## src/rtl/next_pc_gen_pkg.sv

```systemverilog
// Shared types for next-PC generation: 2-bit branch counter encodings and BTB entry metadata.
package next_pc_gen_pkg;

  typedef enum logic [1:0] {
    SNT = 2'b00,
    WNT = 2'b01,
    WT  = 2'b10,
    ST  = 2'b11
  } ctr_t;

  localparam ctr_t CTR_RST   = WNT;
  localparam ctr_t CTR_ALLOC = WT;

  // Tag and target widths depend on the WIDTH/IDX_BITS parameters, so they live
  // in parallel arrays next to this per-entry metadata.
  typedef struct packed {
    logic valid;
    ctr_t ctr;
  } btb_entry_t;

  function automatic ctr_t ctr_inc(input ctr_t c);
    return (c == ST) ? ST : ctr_t'(c + 2'd1);
  endfunction

  function automatic ctr_t ctr_dec(input ctr_t c);
    return (c == SNT) ? SNT : ctr_t'(c - 2'd1);
  endfunction

  function automatic logic ctr_taken(input ctr_t c);
    return (c == WT) || (c == ST);
  endfunction

endpackage

```

## src/rtl/next_pc_gen_btb.sv

```systemverilog
// Direct-mapped BTB with 2-bit counters: combinational lookup, edge-triggered update.
// Storage exists only when NEXT_PC_BPRED_EN is defined; otherwise it always predicts not-taken.
module next_pc_btb
  import next_pc_gen_pkg::*;
#(
  parameter int WIDTH    = 14,
  parameter int IDX_BITS = 4
) (
  input  logic             i_clk,
  input  logic             i_rst,
  input  logic [WIDTH-1:0] i_lookup_pc,
  input  logic             i_upd_valid,
  input  logic [WIDTH-1:0] i_upd_pc,
  input  logic             i_upd_taken,
  input  logic [WIDTH-1:0] i_upd_target,
  output logic             o_pred_taken,
  output logic [WIDTH-1:0] o_pred_target
);

`ifdef NEXT_PC_BPRED_EN
  localparam int TAG_W   = WIDTH - IDX_BITS;
  localparam int ENTRIES = 1 << IDX_BITS;

  btb_entry_t       meta [ENTRIES];
  logic [TAG_W-1:0] tag  [ENTRIES];
  logic [WIDTH-1:0] tgt  [ENTRIES];

  logic [IDX_BITS-1:0] l_idx, u_idx;
  logic [TAG_W-1:0]    l_tag, u_tag;
  logic                l_hit, u_hit;

  assign l_idx = i_lookup_pc[IDX_BITS-1:0];
  assign l_tag = i_lookup_pc[WIDTH-1:IDX_BITS];
  assign u_idx = i_upd_pc[IDX_BITS-1:0];
  assign u_tag = i_upd_pc[WIDTH-1:IDX_BITS];

  assign l_hit = meta[l_idx].valid && (tag[l_idx] == l_tag);
  assign u_hit = meta[u_idx].valid && (tag[u_idx] == u_tag);

  assign o_pred_taken  = l_hit && ctr_taken(meta[l_idx].ctr);
  assign o_pred_target = l_hit ? tgt[l_idx] : '0;

  always_ff @(posedge i_clk) begin
    if (i_rst) begin
      for (int i = 0; i < ENTRIES; i++) begin
        meta[i] <= '{valid: 1'b0, ctr: CTR_RST};
        tag[i]  <= '0;
        tgt[i]  <= '0;
      end
    end else if (i_upd_valid) begin
      if (i_upd_taken) begin
        tgt[u_idx] <= i_upd_target;
        if (u_hit) begin
          meta[u_idx].ctr <= ctr_inc(meta[u_idx].ctr);
        end else begin
          // Miss on a taken branch replaces whatever alias occupied the slot.
          meta[u_idx] <= '{valid: 1'b1, ctr: CTR_ALLOC};
          tag[u_idx]  <= u_tag;
        end
      end else if (u_hit) begin
        meta[u_idx].ctr <= ctr_dec(meta[u_idx].ctr);
      end
    end
  end
`else
  logic unused_btb;
  assign unused_btb = ^{i_clk, i_rst, i_lookup_pc, i_upd_valid, i_upd_pc,
                        i_upd_taken, i_upd_target};
  assign o_pred_taken  = 1'b0;
  assign o_pred_target = '0;
`endif

endmodule

```

## src/rtl/next_pc_gen.sv

```systemverilog
// Next-PC select: reset > redirect > stall > BTB prediction > PC+1 (wrapping).
// Branch prediction is present only with NEXT_PC_BPRED_EN defined (see next_pc_btb).
module next_pc_gen
  import next_pc_gen_pkg::*;
#(
  parameter int WIDTH    = 14,
  parameter int IDX_BITS = 4
) (
  input  logic             i_clk,
  input  logic             i_rst,
  input  logic [WIDTH-1:0] i_pc,
  input  logic             i_stall,
  input  logic             i_redirect,
  input  logic [WIDTH-1:0] i_redirect_pc,
  input  logic             i_resolve_valid,
  input  logic [WIDTH-1:0] i_resolve_pc,
  input  logic             i_resolve_taken,
  input  logic [WIDTH-1:0] i_resolve_target,
  output logic [WIDTH-1:0] o_pc_next,
  output logic             o_pred_taken,
  output logic [WIDTH-1:0] o_pred_target
);

  logic             btb_taken;
  logic [WIDTH-1:0] btb_target;
  logic [WIDTH-1:0] pc_inc;

  next_pc_btb #(.WIDTH(WIDTH), .IDX_BITS(IDX_BITS)) u_btb (
    .i_clk         (i_clk),
    .i_rst         (i_rst),
    .i_lookup_pc   (i_pc),
    .i_upd_valid   (i_resolve_valid),
    .i_upd_pc      (i_resolve_pc),
    .i_upd_taken   (i_resolve_taken),
    .i_upd_target  (i_resolve_target),
    .o_pred_taken  (btb_taken),
    .o_pred_target (btb_target)
  );

  // Carry out is dropped so the PC wraps modulo 2**WIDTH.
  assign pc_inc = i_pc + {{(WIDTH-1){1'b0}}, 1'b1};

  assign o_pred_taken  = btb_taken && !i_rst;
  assign o_pred_target = btb_target;

  always_comb begin
    o_pc_next = pc_inc;
    if (i_rst)             o_pc_next = '0;
    else if (i_redirect)   o_pc_next = i_redirect_pc;
    else if (i_stall)      o_pc_next = i_pc;
    else if (o_pred_taken) o_pc_next = btb_target;
  end

endmodule

```

## config.mk

```make
export PLATFORM = ihp-sg13g2
export DESIGN_NAME = next_pc_gen
export DESIGN_NICKNAME = d
export VERILOG_FILES = /design/src/rtl/next_pc_gen_pkg.sv /design/src/rtl/next_pc_gen_btb.sv /design/src/rtl/next_pc_gen.sv
export SDC_FILE = /design/constraint.sdc
export NUM_CORES = 1
export LEC_CHECK = 0
export BUFFER_PORTS_ARGS = -buffer_cell sg13g2_buf_2
export CAP_MARGIN = 10
export CORE_AREA = 20 20 83 86
export DETAILED_ROUTE_END_ITERATION = 8
export DIE_AREA = 0 0 103 106
export REMOVE_ABC_BUFFERS = 1
export SYNTH_ARGS = -nofsm -noshare
export SYNTH_HDL_FRONTEND = slang
export SYNTH_SLANG_ARGS = --single-unit
```

## constraint.sdc

```tcl
create_clock -name vclk -period 0.91
set_input_delay 0.1365 -clock vclk [all_inputs]
set_output_delay 0.1365 -clock vclk [all_outputs]
set_load 0.01 [all_outputs]
```

# Word level (Yosys, flattened, before mapping)
# Cells that the tools add are included.
dict set report totals {
  ff_bits 0
  in_bits 62
  out_inout_bits 29
  wordCells 4
}
dict set report op_classes {
  add_sub_neg 1
  n_mux 3
}
# op n
set ops {}
lappend ops {{2-to-1 mux 14 bit} 3}
lappend ops {{adder 14 x 1 -> 14 bit (second input constant)} 1}

# Depth between registers and ports, before layout
# Gate-level depths: netlist of run 1.
dict set report logic_depth {
  depth_word 4
  ltp_mapped 5
  ltp_nobuf 4
}

# Modules after synthesis
# From an unflattened synthesis of run 1, not the netlist that was laid out.
dict set report hier_totals {
  hier_cells 168
  area_unflattened_um2 1580.3
}
# mod n_inst cells_each area_each_um2 seq_area_each_um2
set modules_own_cells {}
lappend modules_own_cells {next_pc_gen 1 152 1464.2 0.0}
lappend modules_own_cells {next_pc_btb 1 16 116.1 0.0}

# Worst setup path after synthesis of run 1
# Ideal clock, no wire load.
dict set report synth_timing {
  path_type {input to output}
  start {in i_pc[5]}
  end {out o_pc_next[11]}
  arrival_time_ps 709
  required_time_ps 774
  path_slack_ps 64
  cell_stages 5
  path_buffers 1
  cell_sequence {nand4_1 -> buf_4 -> nor4_2 -> xnor2_1 -> a21oi_1}
}
dict set report synth_via {
  elab_chain_cells 4
}
# item line_no
set synth_rtl {}
lappend synth_rtl {{from (decl)} next_pc_gen.sv:11} ;# input logic [WIDTH-1:0] i_pc,
lappend synth_rtl {{adder 14 x 1 -> 14 bit} next_pc_gen.sv:41} ;# assign pc_inc = i_pc + {{(WIDTH-1){1'b0}}, 1'b1};
lappend synth_rtl {{2-to-1 mux 14 bit} next_pc_gen.sv:50} ;# else if (i_stall) o_pc_next = i_pc;
lappend synth_rtl {{2-to-1 mux 14 bit} next_pc_gen.sv:49} ;# else if (i_redirect) o_pc_next = i_redirect_pc;
lappend synth_rtl {{2-to-1 mux 14 bit} next_pc_gen.sv:48} ;# if (i_rst) o_pc_next = '0;
lappend synth_rtl {{to (decl)} next_pc_gen.sv:19} ;# output logic [WIDTH-1:0] o_pc_next,
# No other way between the ends.

# Final worst setup path of run 1
dict set report layout_timing {
  start {in i_stall}
  end {out o_pc_next[11]}
}
dict set report layout_via {
  elab_chain_cells 3
}
# item line_no
set layout_rtl {}
lappend layout_rtl {{from (decl)} next_pc_gen.sv:12} ;# input logic i_stall,
lappend layout_rtl {{2-to-1 mux 14 bit} next_pc_gen.sv:50}
lappend layout_rtl {{2-to-1 mux 14 bit} next_pc_gen.sv:49}
lappend layout_rtl {{2-to-1 mux 14 bit} next_pc_gen.sv:48}
# No other way between the ends.

==> results of run 1 <==
-- metal layers --
metal   wire length [um]  global-route usage
Metal4                20                   0
Metal2              2060               0.117
Metal5                 0                   0
Metal3              1380              0.0599
-- critical path: cells and delay by family --
| family | cells | cell delay, ps |
|---|---|---|
| compound gates | 1 | 70 |
| xor+xnor | 1 | 110 |
| buf+inv | 4 | 350 |
| simple gates | 2 | 240 |
-- per-stage QoR --
step                setup TNS, ps  hold slack [ps]  cell area (um2)  power (uW)   util
detailed placement          -1150              459             1480         213  0.392
finish                      -1120              465             1670         251  0.442
floorplan                   -1430              308              864        85.7      -
global placement             -932              456             1480         207  0.392
global route                -1940              478             1670         274  0.442
CTS                          -854              460             1610         240  0.428
-- power by group through the flow --
stage / Clock, uW / Combinational (uW) / Sequential [uW]
after global routing: 0 / 274 / 0
after CTS: 0 / 240 / 0
after detailed placement: 0 / 213 / 0
after global placement: 0 / 207 / 0
after floorplan: 0 / 85.7 / 0
-- cell usage after synthesis --
master     n  share of area
a21oi_1   14           0.14
buf_1     18           0.14
buf_4      2          0.031
inv_1      4          0.024
nand2_1    7          0.055
nand3_1    4          0.039
nand3b_1   1          0.014
nand4_1    3          0.035
nor2_1     2          0.016
nor2b_1    2          0.020
nor3_1     1         0.0098
nor4_2     6           0.14
o21ai_1   11           0.11
or3_1      1          0.014
tielo      1         0.0079
xnor2_1   10           0.16
xor2_1     3          0.047
-- area by class of cell --
class | count | area, um2
fill | 267 | 2100
tie | 15 | 109
inverter | 4 | 21.8
multi-input combinational | 65 | 755
timing repair buffer | 75 | 784
-- how the worst max path moves through the flow --
stage,slack [ps],end,from
after detailed placement,-110,o_pc_next[13],i_stall
after CTS,-100,o_pc_next[13],i_pc[2]
after global placement,-110,o_pc_next[13],i_pc[5]
after global routing,-170,o_pc_next[8],i_stall
final,-130,o_pc_next[11],i_stall
after floorplan,-180,o_pc_next[11],i_pc[5]
-- cell families after synthesis --
group / after synthesis
xor+xnor: 13
other cells: 1
buf+inv: 24
compound gates: 25
simple gates: 27
-- what timing repair did --
item,CTS,global route
gates resized for setup,12,5
setup buffers,1,4
endpoints found under the setup margin,13,14
pin swaps,23,14
==> impl_metrics.yaml, run 1 <==
drt:
  wirelength_mm: 3.46
  drc: 0
  wl_per_cell_um: 21.8
  num_vias: 735
  first_pass_iters: 4
  drtIter0Drc: 32
  ant_nets: 0
  viasPerCell: 4.62
run_status:
  violations: "negative setup slack"
  status: "finished, violations left"
power_and_ir_drop:
  comb_cell_power_uw: 251
  switching_share: 0.477
  pwr-share-seq: 0
  vdd.ir_drop.worst_v: 0.00129
  leakage_uw: 0.138
  intPower_uw: 131
  switching_power_uw: 120
  p_comb_frac: 1.000
  top_power_group: "combinational cells"
  powerDensity_mw_per_mm2: 150
  powerSeq_uw: 0
min_path:
  hold_path_depth: 3
  worst_hold_path.endpoint: "o_pc_next[0]"
  worstHoldStart: "i_rst"
  hp-class: "input pin to output port"
placed_design:
  gp_congestion: 0.525
  pre_cts_ws_ps: -106
  placedCellCount: 154
  portBuffers: 45
  dpl.hpwl_mm: 3.02
floorplan:
  die_h_um: 106
  initial_core_util: 0.244
  taps: 0
  ioPinCount: 91
  dieWidth_um: 103
  core-area_mm2: 0.00377
  num_rows: 16
  die_area_mm2: 0.0109
sta:
  worst_pin_slew_ps: 137
  slew-limit-headroom: 0.946
  period_minus_slack_ps: 1040
  fmax_ghz: 0.957
  period_share: 1.15
  setup_ws_ps: -134
  drv_fanout: 0
  finalHoldViolations: 0
  final_max_slew_viol_count: 0
  setup_violations: 14
  rsz0062_at_grt: "true"
grt:
  grt_pass1_wl_mm: 5.03
  grt_overflow: 0
  track_usage: 0.0420
  grt_pass1_vias: 780
  antenna_found_initial: 0
  grt_start_max_net_pins: 9
synth:
  syn_area_um2: 922
  syn-instance-count: 90
  yosys_warnings: 0
  synthSimpleGateAreaFrac: 0.344
  synth_xor_area_frac: 0.205
  ys_types: 17
  synth_mux_area_frac: 0
  avgSynthCellArea_um2: 10.2
  seq_area_frac_synth: 0
  synth_compound_area_frac: 0.246
  synth_comb_area_leader: "simple AND/OR/NAND/NOR gates"
setup_path:
  crit_fanout: 8
  critPathMaxStageDelay_ps: 140
  crit_chain: "buf_16 > nand3b_1 > buf_8 > buf_1 > nor4_2 > xnor2_1 > a21oi_1 > buf_2"
  cp_slowest_cell: "nand3b_1"
  crit_required_ps: 770
  end_kind: "output port"
  critical_path_class: "input pin to output port"
  start_kind: "input pin"
  critPathArrivalTime_ps: 910
layout:
  final_common_cell: "buf_2"
  drive_above_1_share: 0.409
  fin_cells: 159
  final_nets: 223
  area_growth_syn_to_layout_pct: 81.1
  n_clock_buffer: 0
  mostFrequentLayoutCells: "buf_2, buf_1, tielo"
  antennaDiodeCount: 0
  seqCellArea_um2: 0
  nFlopsAndLatches: 0
run:
  cap_violations: 0
clock_network:
  cts_hold_buf: 0
No activity file was read; power rests on OpenSTA's default activity.
==> inputs of run 2 (changes only) <==
PLACE_DENSITY = 0.81   (was not set)
SYNTH_HIERARCHICAL = 1   (was not set)
==> run 2 against run 1 <==
Net effect:
- the run still ends with negative setup slack unresolved
- final area is 64% higher
- hold slack improved by 31 ps
- via count increased by 95%
- combinational power is 75% higher
- core utilization rose by 28 points
- count of clock-buffer cells in the layout unchanged
- non-clock buffer count increased by 19
- global-route usage up 3.1 points
- largest power group unchanged
==> impl_metrics.yaml, run 2 <==
layout:
  mostFrequentLayoutCells: "buf_2, buf_1, nor2_1"
  final_nets: 313
  nFlopsAndLatches: 0
  nFillCells: 219
  n_clock_buffer: 0
  seqCellArea_um2: 0
  area_growth_syn_to_layout_pct: 73.2
  final_common_cell: "buf_2"
  antennaDiodeCount: 0
  drive_above_1_share: 0.329
sta:
  rsz0062_at_grt: "true"
  hold_ws_ps: 496
  drv_fanout: 0
  slew-limit-headroom: 0.936
  worst_pin_slew_ps: 159
  setup_violations: 13
  setup_ws_ps: -189
  final_max_slew_viol_count: 0
  finalHoldViolations: 0
  period_minus_slack_ps: 1100
  fmax_ghz: 0.910
  period_share: 1.21
power_and_ir_drop:
  leakage_uw: 0.0837
  switching_share: 0.478
  comb_cell_power_uw: 439
  pwr-share-seq: 0
  vdd.ir_drop.worst_v: 0.00263
  top_power_group: "combinational cells"
  powerSeq_uw: 0
  switching_power_uw: 210
  intPower_uw: 230
  powerDensity_mw_per_mm2: 161
  p_comb_frac: 1.000
placed_design:
  pre_cts_ws_ps: -178
  dpl.hpwl_mm: 4.35
  portBuffers: 45
  gp_congestion: 0.584
clock_network:
  cts_hold_buf: 0
drt:
  viasPerCell: 5.74
  wl_per_cell_um: 24.6
  num_vias: 1430
  drtIter0Drc: 81
  drc: 0
  wirelength_mm: 6.12
  first_pass_iters: 4
  metal2Wirelength_mm: 3.14
  dr_wl_metal4_um: 372
  routed-wl-metal3_mm: 2.61
  ant_nets: 0
synth:
  avgSynthCellArea_um2: 9.41
  synthSimpleGateAreaFrac: 0.483
  syn_area_mm2: 0.00158
  ys_types: 26
  synth_top_cell_area_share: 0.101
  synth_area_leaders: "a221oi_1, buf_1, nor2_1, nor3_1, o21ai_1"
  yosysMostFrequentCell: "buf_1"
  synthTopCellsByCount: "buf_1, nor2_1, inv_1"
  synth_top_area_cell: "a221oi_1"
  yosys_warnings: 2
  synth_comb_area_leader: "simple AND/OR/NAND/NOR gates"
  synth_compound_area_frac: 0.255
  syn-instance-count: 168
  synth_xor_area_frac: 0
  seq_area_frac_synth: 0
  synth_mux_area_frac: 0.0689
floorplan:
  core-area_mm2: 0.00377
  initial_core_util: 0.419
  die_area_mm2: 0.0109
  ioPinCount: 91
  num_rows: 16
  dieWidth_um: 103
  taps: 0
  die_h_um: 106
setup_path:
  start_kind: "input pin"
  crit_required_ps: 770
  crit_start: "i_pc[0]"
  crit_fanout: 7
  end_kind: "output port"
  critical_path_class: "input pin to output port"
  critPathArrivalTime_ps: 960
grt:
  grt_pass1_wl_mm: 9.06
  grt_overflow: 0
  grt_pass1_vias: 1336
  antenna_found_initial: 0
  grt_start_max_net_pins: 22
  track_usage: 0.0731
run_status:
  status: "finished, violations left"
  violations: "negative setup slack"
min_path:
  worstHoldStart: "i_redirect_pc[5]"
  hp-class: "input pin to output port"
run:
  cap_violations: 0
==> run 2: kinds of logic after synthesis <==
group / after synthesis
AOI/OAI and AO/OA: 37
buffers and inverters: 42
muxes: 6
other: 1
and+or+nand+nor: 82
==> run 2: what timing repair did <==
| action | 4_1_cts | 5_1_grt |
|---|---|---|
| resized for setup | 29 | 12 |
| setup endpoints to repair | 14 | 14 |
| setup buffers | 1 | 0 |
| pin swaps | 12 | 13 |
==> run 2: power groups by stage <==
stage	sequential [uW]	clock [uW]	combinational [uW]
after global routing	0	0	473
after CTS	0	0	406
after detailed placement	0	0	337
after global placement	0	0	331
after floorplan	0	0	147
==> run 2: path summary, 6_finish.rpt <==
check             to  slack, ps  cells past startpoint
max    o_pc_next[13]       -190                      7
min     o_pc_next[5]        500                      4
==> run 2: area by class of cell <==
cell class                 count  area, um2  share of cell area
inverter                      15       85.3              0.0311
multi-input combinational    125       1390               0.509
tie                           15        109              0.0398
timing repair buffer          94       1150               0.420
==> run 2: through the flow <==
stage	util	cells	setup TNS (ps)	total power, uW	cell area (um2)
detailed placement	0.613	248	-1760	337	2320
floorplan	-	155	-369	147	1470
finish	0.725	249	-1530	439	2740
CTS	0.709	249	-1290	406	2680
global placement	0.613	248	-1630	331	2320
global route	0.725	249	-2280	473	2740
==> run 2: layer usage <==
metal	up-vias	GRT usage	part of all wire
Metal1	728	-	-
Metal2	636	0.200	0.51
Metal3	66	0.105	0.43
Metal4	0	0.00230	0.061
Metal5	-	0	0
==> run 2: critical path: stages <==
cell and delay [ps]:
buf_16 50, nand4_1 140, buf_4 140, nor4_2 130
mux2_1 200, a21oi_2 70, buf_2 90
==> inputs of run 3 (changes only) <==
CELL_PAD_IN_SITES_DETAIL_PLACEMENT = 1   (was not set)
CELL_PAD_IN_SITES_GLOBAL_PLACEMENT = 2   (was not set)
CORE_AREA = not set   (was 20 20 83 86)
CORE_ASPECT_RATIO = 2   (was not set)
CORE_MARGIN = 20   (was not set)
CORE_UTILIZATION = 19   (was not set)
DIE_AREA = not set   (was 0 0 103 106)
PLACE_DENSITY = not set   (was 0.81)
PLACE_DENSITY_LB_ADDON = 0.1   (was not set)
==> run 3 against run 2 <==
Net effect:
- the run still ends with negative setup slack unresolved
- routed wire length increased by 21%
- combinational power rose by 13%
- sequential share of layout area is the same
- count of clock-buffer cells in the layout is the same
- critical path depth unchanged
- core utilization down 35 points
- final cell count is 4.8% higher
- total power grew 13%
- fmax is 2.2% lower
- via count shrank 1.2%
- highest routed layer unchanged
==> impl_metrics.yaml, run 3 (synthesis gave the netlist of run 2 again) <==
grt:
  grt_pass1_wl_mm: 10.7
  grt_start_max_net_pins: 22
  metal3_usage: 0.0700
  track_usage: 0.0553
  grt_use_metal4: 0.000835
  grt_pass1_vias: 1449
  metal2_usage: 0.163
  gr-max-usage-layer: "Metal2"
  grt_overflow: 0
  antenna_found_initial: 0
setup_path:
  critPathMaxStageDelay_ps: 200
  endpoint: "o_pc_next[13]"
  critical-path-top-delay-family: "simple AND/OR/NAND/NOR gates"
  cp_slowest_cell: "mux2_1"
  critical_path_class: "input pin to output port"
  critPathBufInv: 3
  crit_cells: 7
  end_kind: "output port"
  crit_chain: "buf_16 > nand4_1 > buf_4 > nor4_2 > mux2_1 > a21oi_2 > buf_2"
  crit_fanout: 7
  critPathArrivalTime_ps: 990
  start_kind: "input pin"
  crit_required_ps: 770
  crit_start: "i_pc[7]"
drt:
  ant_nets: 0
  wl_per_cell_um: 28.5
  drtIter0Drc: 68
  wirelength_mm: 7.43
  num_vias: 1413
  drc: 0
  viasPerCell: 5.41
  first_pass_iters: 4
power_and_ir_drop:
  powerDensity_mw_per_mm2: 164
  comb_cell_power_uw: 496
  pwr-share-seq: 0
  leakage_uw: 0.309
  powerSeq_uw: 0
  switching_share: 0.455
  p_comb_frac: 0.999
  intPower_uw: 270
  switching_power_uw: 226
  vdd.ir_drop.worst_v: 0.000961
  top_power_group: "combinational cells"
sta:
  drv_fanout: 0
  fmax_ghz: 0.890
  setup_ws_ps: -214
  setup_violations: 12
  final_max_slew_viol_count: 0
  period_minus_slack_ps: 1120
  hold_ws_ps: 492
  worst_pin_slew_ps: 159
  finalHoldViolations: 0
  period_share: 1.23
  slew-limit-headroom: 0.937
  rsz0062_at_grt: "true"
layout:
  drive_above_1_share: 0.356
  antennaDiodeCount: 0
  nFillCells: 631
  nFlopsAndLatches: 0
  final_nets: 325
  final_common_cell: "buf_2"
  mostFrequentLayoutCells: "buf_2, buf_1, nor2_1"
  n_clock_buffer: 0
  area_growth_syn_to_layout_pct: 92.0
  seqCellArea_um2: 0
  final_util: 0.378
floorplan:
  initial_core_util: 0.197
  dieWidth_um: 104
  ioPinCount: 91
  core-area_mm2: 0.00802
  taps: 0
  die_h_um: 169
  die_area_mm2: 0.0177
  num_rows: 33
min_path:
  hp-class: "input pin to output port"
run_status:
  status: "finished, violations left"
  violations: "negative setup slack"
placed_design:
  gp_congestion: 0.532
  dpl.hpwl_mm: 5.81
  portBuffers: 45
clock_network:
  cts_hold_buf: 0
run:
  cap_violations: 0
run 3: per-layer routing:
layer / vias to the layer above / routed length (um)
Metal5: - / 0
Metal4: 0 / 151
Metal3: 29 / 2640
Metal2: 628 / 4640
Metal1: 756 / -
run 3: per-stage QoR:
step / TNS, ps / cells / total power (uW) / cell area, um2 / setup WS [ps]
2_1_floorplan: -369 / 155 / 147 / 1470 / -109
3_3_place_gp: -2260 / 245 / 341 / 2280 / -234
3_5_place_dp: -2490 / 245 / 348 / 2280 / -261
4_1_cts: -1540 / 250 / 434 / 2750 / -217
5_1_grt: -2490 / 261 / 540 / 3030 / -293
6_report: -1720 / 261 / 496 / 3030 / -214
run 3: worst min-delay path by stage:
stage	startpoint	to	depth (start not counted)
6_report	i_redirect_pc[3]	o_pc_next[3]	4
5_1_grt	i_redirect_pc[3]	o_pc_next[3]	4
4_1_cts	i_redirect_pc[3]	o_pc_next[3]	4
3_5_place_dp	i_redirect_pc[3]	o_pc_next[3]	4
3_3_place_gp	i_redirect_pc[3]	o_pc_next[3]	4
2_1_floorplan	i_rst	o_pc_next[2]	1
run 3: power groups by stage:
stage | Combinational (uW) | Clock (uW) | Sequential (uW)
global route | 540 | 0 | 0
detailed placement | 348 | 0 | 0
CTS | 434 | 0 | 0
floorplan | 147 | 0 | 0
global placement | 341 | 0 | 0
run 3: repair_timing:
action,in CTS,in global routing
endpoints found under the setup margin,14,14
endpoints found under the hold margin,0,0
pin swaps,27,22
setup buffers,5,12
gates cloned,0,0
resized for setup,43,21
run 3: final cells by class:
| class | count | area, um2 | share of cell area |
|---|---|---|---|
| Timing Repair Buffer | 106 | 1410 | 0.465 |
| Multi-Input combinational cell | 125 | 1430 | 0.471 |
| Inverter | 15 | 85.3 | 0.0281 |
| Tie cell | 15 | 109 | 0.0359 |
